===== src/rtl/mux2to1_32_pkg.sv =====
// Shared IF-stage pipeline constants used by the PC-source select mux.
package mux2to1_32_pkg;

    localparam int unsigned XLEN = 32;

    // Encoding of the PC-source select: sequential fetch or taken branch.
    typedef enum logic {
        PC_SEL_SEQ = 1'b0,
        PC_SEL_BR  = 1'b1
    } pc_sel_e;

endpackage


===== src/rtl/mux2to1_32_if.sv =====
// Bundle of the select/data signals for the PC-source mux.
// There is no handshake: inputs are sampled continuously (or on every clk edge when registered).
interface mux2to1_32_if
    import mux2to1_32_pkg::*;
#(
    parameter int unsigned WIDTH = XLEN
);

    logic             sel;
    logic [WIDTH-1:0] in0;
    logic [WIDTH-1:0] in1;
    logic [WIDTH-1:0] out;
    logic             out_sel;

    modport master (output sel, output in0, output in1, input out, input out_sel);
    modport slave  (input sel, input in0, input in1, output out, output out_sel);

endinterface


===== src/rtl/mux2to1_32.sv =====
// Two-way word select used as the IF-stage PC-source mux.
// Optionally registers out/out_sel for timing closure (REG_OUT=1, async reset).
module mux2to1_32
    import mux2to1_32_pkg::*;
#(
    parameter int unsigned      WIDTH     = XLEN,
    parameter bit               REG_OUT   = 1'b0,
    parameter logic [WIDTH-1:0] RESET_VAL = '0
) (
    input  logic           clk,
    input  logic           rst,
    mux2to1_32_if.slave    bus
);

    logic [WIDTH-1:0] out_d;
    logic             out_sel_d;

    // Only a definite 1 selects the branch target; X/Z falls back to PC+4.
    always_comb begin
        out_sel_d = (bus.sel === PC_SEL_BR);
        out_d     = out_sel_d ? bus.in1 : bus.in0;
    end

    generate
        if (REG_OUT) begin : g_reg
            logic [WIDTH-1:0] out_q;
            logic             out_sel_q;

            always_ff @(posedge clk or posedge rst) begin
                if (rst) begin
                    out_q     <= RESET_VAL;
                    out_sel_q <= 1'b0;
                end else begin
                    out_q     <= out_d;
                    out_sel_q <= out_sel_d;
                end
            end

            assign bus.out     = out_q;
            assign bus.out_sel = out_sel_q;
        end else begin : g_comb
            logic unused_clk_rst;

            assign unused_clk_rst = &{1'b0, clk, rst};
            assign bus.out        = out_d;
            assign bus.out_sel    = out_sel_d;
        end
    endgenerate

endmodule


===== src/flat_wrapper.sv =====
// flat-port wrapper written by rule: the top's interface ports become plain ports
module mux2to1_32_flat import mux2to1_32_pkg::*;
#(
    parameter int unsigned      WIDTH     = XLEN,
    parameter bit               REG_OUT   = 1'b0,
    parameter logic [WIDTH-1:0] RESET_VAL = '0
)
  (clk, rst, bus_sel, bus_in0, bus_in1, bus_out, bus_out_sel);
  mux2to1_32_if #(.WIDTH(WIDTH)) bus_i ();
  input  logic clk;
  input  logic rst;
  input wire logic [$bits(bus_i.sel)-1:0] bus_sel;
  input wire logic [$bits(bus_i.in0)-1:0] bus_in0;
  input wire logic [$bits(bus_i.in1)-1:0] bus_in1;
  output wire logic [$bits(bus_i.out)-1:0] bus_out;
  output wire logic [$bits(bus_i.out_sel)-1:0] bus_out_sel;
  assign bus_i.sel = bus_sel;
  assign bus_i.in0 = bus_in0;
  assign bus_i.in1 = bus_in1;
  assign bus_out = bus_i.out;
  assign bus_out_sel = bus_i.out_sel;
  mux2to1_32 #(.WIDTH(WIDTH), .REG_OUT(REG_OUT), .RESET_VAL(RESET_VAL)) u_core (.clk(clk), .rst(rst), .bus(bus_i));
endmodule

===== config.mk =====
export PLATFORM = asap7
export DESIGN_NAME = mux2to1_32_flat
export DESIGN_NICKNAME = d
export VERILOG_FILES = /design/src/rtl/mux2to1_32_pkg.sv /design/src/rtl/mux2to1_32_if.sv /design/src/rtl/mux2to1_32.sv /design/src/flat_wrapper.sv
export SDC_FILE = /design/constraint.sdc
export NUM_CORES = 1
export LEC_CHECK = 0
export ABC_AREA = 1
export BUFFER_PORTS_ARGS = -buffer_cell BUFx2_ASAP7_75t_R
export CORE_AREA = 1.2 1.2 8 6.2
export CORNER = TC
export DETAILED_ROUTE_END_ITERATION = 6
export DIE_AREA = 0 0 9.2 7.4
export PLACE_DENSITY = 0.88
export SETUP_SLACK_MARGIN = 10.0
export SLEW_MARGIN = 10
export SYNTH_ARGS = -nofsm -noshare
export SYNTH_HDL_FRONTEND = slang
export SYNTH_SLANG_ARGS = --single-unit

===== constraint.sdc =====
# times in ps, capacitances in fF
create_clock -name vclk -period 110
set_input_delay 5.5 -clock vclk [all_inputs]
set_output_delay 5.5 -clock vclk [all_outputs]
set_load 3 [all_outputs]

==> run summary, run 1 <==
result of the run - complete, but fails checks
violations in the final reports - setup timing
RePlAce Congestion - 0.518
Buffers on Ports - 98
largest voltage drop on the vdd net - 2.59 mV
portion of the post-synthesis area used by sequential elements - 0%
category of the critical setup timing path - in -> out
Hold/Removal Path Class - in -> out
summed instance area of the synthesized netlist - 13.6 um2
synthesis-to-layout area growth - 102%
Inserted Diodes - 0
DPL Wire Length - 357 um
DRC violation count after routing - 0
fraction of synthesized cell area taken by the top area cell type - 64.1%
pre-CTS setup slack - -30.9 ps
# clk buffers - 0
start point of the worst hold path - bus_in1[24]
max-slew headroom at the worst pin - 92.0%
Global Route Usage Sum - 9.00%
M4 routed WL - 65 um
max frequency - 8960 MHz
antenna-violating nets left - 0
sum of negative setup slack - -5.87 ps
global-route wire length before repair - 755 um
top post-synthesis cells by count - NAND2x2_ASAP7_75t_R, NAND2x1_ASAP7_75t_R, BUFx12f_ASAP7_75t_R, BUFx6f_ASAP7_75t_R
first-pass iteration count of the detailed router - 2
total of max-cap violations - 0
number of global-route vias before repair - 1476
critical path, cell by cell - BUFx12f > INVx8 > BUFx12f > NAND2x2 > NAND2x2 > BUFx6f
pin count of the biggest net entering global routing - 10
nature of the critical path endpoint - primary output
Final Worst Setup Slack - -1.63 ps
area used by multi-input combinational logic - 13.6 um2
leakage - 26.3 nW
worst stage delay on the critical path - 22 ps
worst path arrival time - 106 ps
crit path max-delay cell type - BUFx12f_ASAP7_75t_R
detail-routed via count per cell - 5.27
startpoint type of the worst setup path - input port
number of warnings printed during yosys synthesis - 1
# rows - 17
M3 Wirelength - 218 um
I/O pins - 100
count of hold-fix buffers inserted at cts - 0
overall die area - 68.1 um2
end point of the worst hold path - bus_out[24]
sum of routed wire segments on M2 - 141 um
number of inserted filler cells in the final layout - 114
via count of the routed design - 1292
total congestion overflow after global routing - 0
Post-Syn Nets - 172
core outline area - 31.0 um2
dominant cells by area after synthesis - NAND2x2_ASAP7_75t_R, NAND2x1_ASAP7_75t_R, BUFx12f_ASAP7_75t_R
final net count - 280
starting utilization of the core area - 44.0%
largest fanout of any net on the critical path - 7
vertical extent of the die - 7.40 um
unrepaired setup endpoints after global routing - yes
highest metal layer with signal wires - M5
Final Hold Violating Endpoints - 0
wire per inst - 1.95 um
Iter 0 DRT Violations - 1
share of the clock period used by the worst path after layout - 101%
required arrival time at the worst endpoint - 105 ps
fin. max-slew vios - 0
Worst Hold Path Cells - 4
Tmin final - 112 ps
Post-Synthesis Cells - 105
Die Span X - 9.20 um
fraction of final layout cells sized beyond drive strength 1 - 97.2%
P per Cell Area - 11100 nW/um2
flip-flop and latch area - 0 um2
number of sequential storage elements - 0
cell with the most instances after synthesis - NAND2x2_ASAP7_75t_R
actual transition at the worst max-transition pin - 25.6 ps
mean cell area of the mapped netlist - 0.130 um2
routed wire length - 478 um
library cells used by synthesis - 6
library cell with the largest summed area after synthesis - NAND2x2_ASAP7_75t_R
endpoints failing setup - 8
==> worst max path at each step <==
stage                       start     endpoint  slack (ps)  cells after the start
after floorplan           bus_sel   bus_out[0]          22                      5
after global placement    bus_sel  bus_out[17]         -29                      5
after detailed placement  bus_sel  bus_out[13]         -31                      5
after CTS                 bus_sel  bus_out[24]        -0.3                      6
after global routing      bus_sel   bus_out[0]          -6                      6
final                     bus_sel  bus_out[24]          -2                      6
==> cells in the final DEF (no fill, tap or decap), drive strengths merged <==
cell / instances
INV: 2
NAND2: 96
BUF: 113
==> worst max-delay path: cells and delay by family <==
family	cells	cell delay, ps
buf+inv	4	73
simple gates	2	24
==> routing by layer <==
metal  GRT usage (%)  vias up
M6                 0        0
M1                 -      518
M3              18.6      108
M2              16.0      613
M7                 0        -
M5              4.48        0
M4              5.11       53
==> through the flow <==
step	power [mW]	hold WS [ps]	cells	utilization [%]	area (um2)
floorplan	0.137	29.0	105	-	13.6
global placement	0.222	64.0	240	70.1	21.7
finish	0.305	59.4	245	88.8	27.5
global route	0.316	61.3	245	88.8	27.5
detailed placement	0.224	64.4	240	70.1	21.7
CTS	0.305	58.5	245	88.8	27.5
==> logic make-up (layout without fill, tap and decap cells) <==
kind of cell,after synthesis,after routing,share of synthesized area (%)
buffers and inverters,9,115,12.8
and+or+nand+nor,96,96,87.2
==> final cells by class <==
type,instances,share of cell area (%)
inverter,1,0.689
timing repair inverter,1,0.530
timing repair buffer,113,45.6
multi-input combinational,96,49.6
tap,34,3.60
==> what timing repair did <==
item	in CTS	in global routing
pin swaps	14	7
endpoints found under the hold margin	0	0
gates resized for setup	111	0
cloned	4	0
setup endpoints to repair	33	32
setup buffers	1	0
==> power by group <==
group / switching (mW) / internal (mW)
Clock: 0 / 0
Combinational: 0.147 / 0.158
Sequential: 0 / 0
Total: 0.147 / 0.158
(Power assumes the default switching activity.)
==> run 2: changes to the inputs <==
--- a/config.mk
+++ b/config.mk
@@ -7,11 +7,11 @@
 export LEC_CHECK = 0
 export ABC_AREA = 1
 export BUFFER_PORTS_ARGS = -buffer_cell BUFx2_ASAP7_75t_R
-export CORE_AREA = 1.2 1.2 8 6.2
+export CORE_AREA = 0.5 0.5 7.9 5.9
 export CORNER = TC
 export DETAILED_ROUTE_END_ITERATION = 6
-export DIE_AREA = 0 0 9.2 7.4
-export PLACE_DENSITY = 0.88
+export DIE_AREA = 0 0 8.4 6.4
+export PLACE_DENSITY = 0.91
 export SETUP_SLACK_MARGIN = 10.0
 export SLEW_MARGIN = 10
 export SYNTH_ARGS = -nofsm -noshare
==> constraint.sdc (replaced) <==
# times in ps, capacitances in fF
create_clock -name vclk -period 100
set_input_delay 5 -clock vclk [all_inputs]
set_output_delay 5 -clock vclk [all_outputs]
set_load 3 [all_outputs]
==> run 2 against run 1 <==
Net effect:
- die area is 21% lower
- worst hold slack worse by 1.8 ps
- the flow still finishes with violations (setup timing)
- global-route usage is 1.1 points lower
- critical path depth stayed put
- critical path type unchanged
- clock-buffer cell count stayed put
- routed wire length is 32% lower
==> run summary, run 2 (synthesized netlist as in run 1, its figures left out) <==
result of the run - complete, but fails checks
violations in the final reports - setup timing
startpoint type of the worst setup path - input port
synthesis-to-layout area growth - 81.8%
Inserted Diodes - 0
detail-routed via count per cell - 4.98
total of max-cap violations - 0
via count of the routed design - 1215
core outline area - 37.7 um2
overall die area - 53.8 um2
number of inserted filler cells in the final layout - 207
Tmin final - 106 ps
Internal Pwr Total - 156 uW
unrepaired setup endpoints after global routing - yes
final net count - 275
pin count of the biggest net entering global routing - 13
max-slew headroom at the worst pin - 90.6%
antenna-violating nets left - 0
Iter 0 DRT Violations - 2
Sw Share - 47.7%
required arrival time at the worst endpoint - 95 ps
max frequency - 9390 MHz
actual transition at the worst max-transition pin - 30.2 ps
Final Worst Setup Slack - -6.47 ps
M3 Wirelength - 161 um
endpoints failing setup - 32
total net switching power - 142 uW
fraction of final layout cells sized beyond drive strength 1 - 85.0%
DRC violation count after routing - 0
DPL Wire Length - 280 um
sequential fraction of design power - 0%
Cell Count, Final, Fillers Out - 244
vertical extent of the die - 6.40 um
largest voltage drop on the vdd net - 2.80 mV
# rows - 19
fin. max-slew vios - 0
nature of the critical path endpoint - primary output
logic gate share of total power - 100.0%
global-route wire length before repair - 554 um
largest fanout of any net on the critical path - 7
proportion of power drawn by the clock network - 0%
commonest cells after routing, fill and taps aside - NAND2x2_ASAP7_75t_R, BUFx2_ASAP7_75t_R, NAND2x1_ASAP7_75t_R, BUFx6f_ASAP7_75t_R, BUFx3_ASAP7_75t_R
Global Route Usage Sum - 7.85%
number of sequential storage elements - 0
I/O pins - 100
Final Hold Violating Endpoints - 0
flip-flop and latch area - 0 um2
sum of routed wire segments on M2 - 86 um
total congestion overflow after global routing - 0
starting utilization of the core area - 36.2%
routed wire length - 323 um
wire per inst - 1.32 um
Die Span X - 8.40 um
worst path arrival time - 101 ps
pre-CTS setup slack - -36.4 ps
Placed Cells - 243
# clk buffers - 0
M4 routed WL - 42 um
number of global-route vias before repair - 1438
category of the critical setup timing path - in -> out
Buffers on Ports - 98
share of the clock period used by the worst path after layout - 106%
first-pass iteration count of the detailed router - 2
leakage - 22.7 nW
Hold/Removal Path Class - in -> out
RePlAce Congestion - 0.519
P per Cell Area - 12000 nW/um2
## run 2: metrics by stage
stage          utilization (%)  setup TNS, ps  total power [mW]  hold slack (ps)  area, um2
4_1_cts                   65.9          -97.5             0.300             57.7       24.8
5_1_grt                   65.9           -247             0.309             59.5       24.8
3_5_place_dp              57.2          -1081             0.242             62.0       21.6
6_report                  65.9           -128             0.298             57.6       24.8
2_1_floorplan                -              0             0.151             28.0       13.6
3_3_place_gp              57.2          -1039             0.240             61.7       21.6
## run 2: final timing paths
| kind | from | cells past startpoint | slack (ps) | to |
|---|---|---|---|---|
| max | bus_sel | 6 | -6 | bus_out[19] |
| min | bus_in0[1] | 4 | 58 | bus_out[1] |
## run 2: routing by layer
layer	vias up	global-route usage [%]	part of all wire, %
M1	508	-	-
M2	540	13.6	27
M3	104	17.8	50
M4	63	3.03	13
M5	0	3.68	10
M6	0	0	0
M7	-	0	0
## run 2: critical path, cell delays in order
cell and delay (ps):
BUFx12f_ASAP7_75t_R 17, INVx11_ASAP7_75t_R 12, BUFx12f_ASAP7_75t_R 22, NAND2x2_ASAP7_75t_R 11
NAND2x2_ASAP7_75t_R 12, BUFx6f_ASAP7_75t_R 19
## run 2: power by group through the flow
stage | clock network (mW) | registers [mW] | logic [mW]
final | 0 | 0 | 0.298
after global routing | 0 | 0 | 0.309
after CTS | 0 | 0 | 0.300
after detailed placement | 0 | 0 | 0.242
after global placement | 0 | 0 | 0.240
after floorplan | 0 | 0 | 0.151
## run 2: final cells by class
| class | count | area (um2) | area share (%) |
|---|---|---|---|
| Multi-Input combinational cell | 96 | 12.2 | 49.1 |
| Timing Repair Buffer | 109 | 11.3 | 45.7 |
| Tap cell | 38 | 1.11 | 4.47 |
| Inverter | 1 | 0.190 | 0.764 |
## run 2: what timing repair did
| item | 4_1_cts | 5_1_grt |
|---|---|---|
| resized for setup | 78 | 0 |
| setup buffers | 0 | 0 |
| hold buffers | 0 | 0 |
| cloned | 1 | 0 |
| pin swaps | 4 | 5 |
| setup endpoints to repair | 33 | 32 |
==> run 3: changes to the inputs <==
--- a/config.mk
+++ b/config.mk
@@ -5,13 +5,12 @@
 export SDC_FILE = /design/constraint.sdc
 export NUM_CORES = 1
 export LEC_CHECK = 0
-export ABC_AREA = 1
 export BUFFER_PORTS_ARGS = -buffer_cell BUFx2_ASAP7_75t_R
-export CORE_AREA = 0.5 0.5 7.9 5.9
+export CORE_AREA = 0.5 0.5 6.8 5.1
 export CORNER = TC
 export DETAILED_ROUTE_END_ITERATION = 6
-export DIE_AREA = 0 0 8.4 6.4
-export PLACE_DENSITY = 0.91
+export DIE_AREA = 0 0 7.3 5.6
+export PLACE_DENSITY = 0.89
 export SETUP_SLACK_MARGIN = 10.0
 export SLEW_MARGIN = 10
 export SYNTH_ARGS = -nofsm -noshare
==> run 3 against run 2 <==
Net effect:
- critical endpoint is now bus_out[1]
- global-route usage rose by 1.1 points
- largest cell class is now buffers
- synthesized cell count fell by 31%
- the flow still finishes with violations (setup timing)
- sequential share of layout area did not move
- area after synthesis fell by 48%
- final cell count fell by 16%
- maximum frequency fell by 5.4%
- first-iteration DRC count rose to 4.0 times the previous value
==> run summary, run 3 <==
pin count of the biggest net entering global routing - 13
total chip power - 249 uW
DRC violation count after routing - 0
Iter 0 DRT Violations - 8
mean cell area of the mapped netlist - 0.0978 um2
sum of routed wire segments on M2 - 83 um
DPL Wire Length - 213 um
final net count - 241
max-slew headroom at the worst pin - 93.2%
library cell with the largest summed area after synthesis - AO21x2_ASAP7_75t_R
final hold slack - 58.3 ps
Die Span X - 7.30 um
pre-CTS setup slack - -32.0 ps
share of the synthesized area in compound gates (AO/OA/AOI/OAI) - 46.0%
total of max-cap violations - 0
combinational family with the most area after synthesis - compound AO/OA/AOI/OAI gates
antenna-violating nets left - 0
summed instance area of the synthesized netlist - 7.04 um2
P per Cell Area - 13200 nW/um2
most frequent standard cell in the layout excluding fill and tap cells - BUFx2_ASAP7_75t_R
number of global-route vias before repair - 1171
detail-routed via count per cell - 5.42
basic-gate share of the synthesized area counting and, or, nand and nor cells - 39.8%
count of hold-fix buffers inserted at cts - 0
adder and majority gate portion of the synthesized area - 0%
Global Route Usage Sum - 8.95%
required arrival time at the worst endpoint - 95 ps
vertical extent of the die - 5.60 um
commonest cells after routing, fill and taps aside - BUFx2_ASAP7_75t_R, BUFx6f_ASAP7_75t_R, AO21x2_ASAP7_75t_R, AND2x2_ASAP7_75t_R, AND2x4_ASAP7_75t_R
# clk buffers - 0
via count of the routed design - 1105
RePlAce Congestion - 0.497
I/O pins - 100
M4 routed WL - 39 um
number of sequential storage elements - 0
dominant cells by area after synthesis - AO21x2_ASAP7_75t_R, AND2x2_ASAP7_75t_R, BUFx6f_ASAP7_75t_R
leakage - 20.5 nW
fin. max-slew vios - 0
Post-Syn Nets - 139
portion of the post-synthesis area used by sequential elements - 0%
starting utilization of the core area - 26.2%
critical path, cell by cell - BUFx12f > BUFx12f > AND2x4 > AO21x2 > BUFx6f
global-route wire length before repair - 454 um
Critical Path Stages - 5
Buffers on Ports - 98
max frequency - 8880 MHz
Final Worst Setup Slack - -12.6 ps
core outline area - 26.8 um2
Tmin final - 113 ps
sum of negative setup slack - -328 ps
family with the most delay on the worst path - buffers and inverters
library cells used by synthesis - 6
Post-CTS Setup Bufs - 0
category of the critical setup timing path - in -> out
Post-Synthesis Cells - 72
Inserted Diodes - 0
worst path buffer plus inverter count - 3
crit path max-delay cell type - AO21x2_ASAP7_75t_R
M3 Wirelength - 120 um
Cell Count, Final, Fillers Out - 204
routed wire length - 299 um
Final Cell Area - 18.8 um2
number of warnings printed during yosys synthesis - 1
Final Hold Violating Endpoints - 0
synthesis-to-layout area growth - 167%
Placed Cells - 199
worst path arrival time - 108 ps
share of the clock period used by the worst path after layout - 113%
# rows - 16
worst stage delay on the critical path - 26 ps
wire per inst - 1.47 um
overall die area - 40.9 um2
Area after DPL - 14.6 um2
largest fanout of any net on the critical path - 7
top post-synthesis cells by count - AND2x2_ASAP7_75t_R, AO21x2_ASAP7_75t_R, BUFx6f_ASAP7_75t_R, AO21x1_ASAP7_75t_R
Hold/Removal Path Class - in -> out
violations in the final reports - setup timing
fraction of final layout cells sized beyond drive strength 1 - 98.8%
largest voltage drop on the vdd net - 2.56 mV
cell with the most instances after synthesis - AND2x2_ASAP7_75t_R
flip-flop and latch area - 0 um2
nature of the critical path endpoint - primary output
post-layout util - 70.1%
actual transition at the worst max-transition pin - 21.8 ps
first-pass iteration count of the detailed router - 2
total congestion overflow after global routing - 0
fraction of synthesized cell area taken by the top area cell type - 43.5%
result of the run - complete, but fails checks
endpoints failing setup - 32
unrepaired setup endpoints after global routing - yes
Top cell by count, worst path - BUFx12f_ASAP7_75t_R
startpoint type of the worst setup path - input port
Worst Hold Path Cells - 3
xor/xnor cell area share of the yosys netlist - 0%
==> run 3: cell count changes in the layout (fill, tap and decap cells not counted), sizes merged <==
cell,delta
NAND2,-96
AND2,+32
BUF,-2
AO21,+32
==> run 3: report_power, final <==
group | switching (mW) | internal (mW)
registers | 0 | 0
logic | 0.0863 | 0.163
clock network | 0 | 0
==> run 3: what timing repair did <==
item / 4_1_cts / 5_1_grt
gates cloned: 5 / 0
setup endpoints to repair: 32 / 32
resized for setup: 87 / 9
pin swaps: 3 / 4
==> run 3: area by class of cell <==
cell class                      instances  area (um2)
Fill cell                             142        8.02
Inverter                                1      0.0729
Multi-Input combinational cell         64        6.74
Tap cell                               32       0.933
Timing Repair Buffer                  107        11.1
==> run 3: cell families after synthesis <==
kind of cell    Yosys count
simple gates             32
buf+inv                   8
compound gates           32
==> run 3: layer usage <==
layer / GRT usage (%) / part of all wire [%] / vias up
M7: 0 / 0 / -
M6: 0 / 0 / 0
M5: 7.78 / 19 / 0
M4: 4.26 / 13 / 67
M3: 17.3 / 40 / 116
M2: 15.3 / 28 / 482
M1: - / - / 440
==> run 3: final timing paths <==
kind | start | to | slack, ps
worst min-delay path | bus_in0[18] | bus_out[18] | 58
worst max-delay path | bus_sel | bus_out[1] | -13
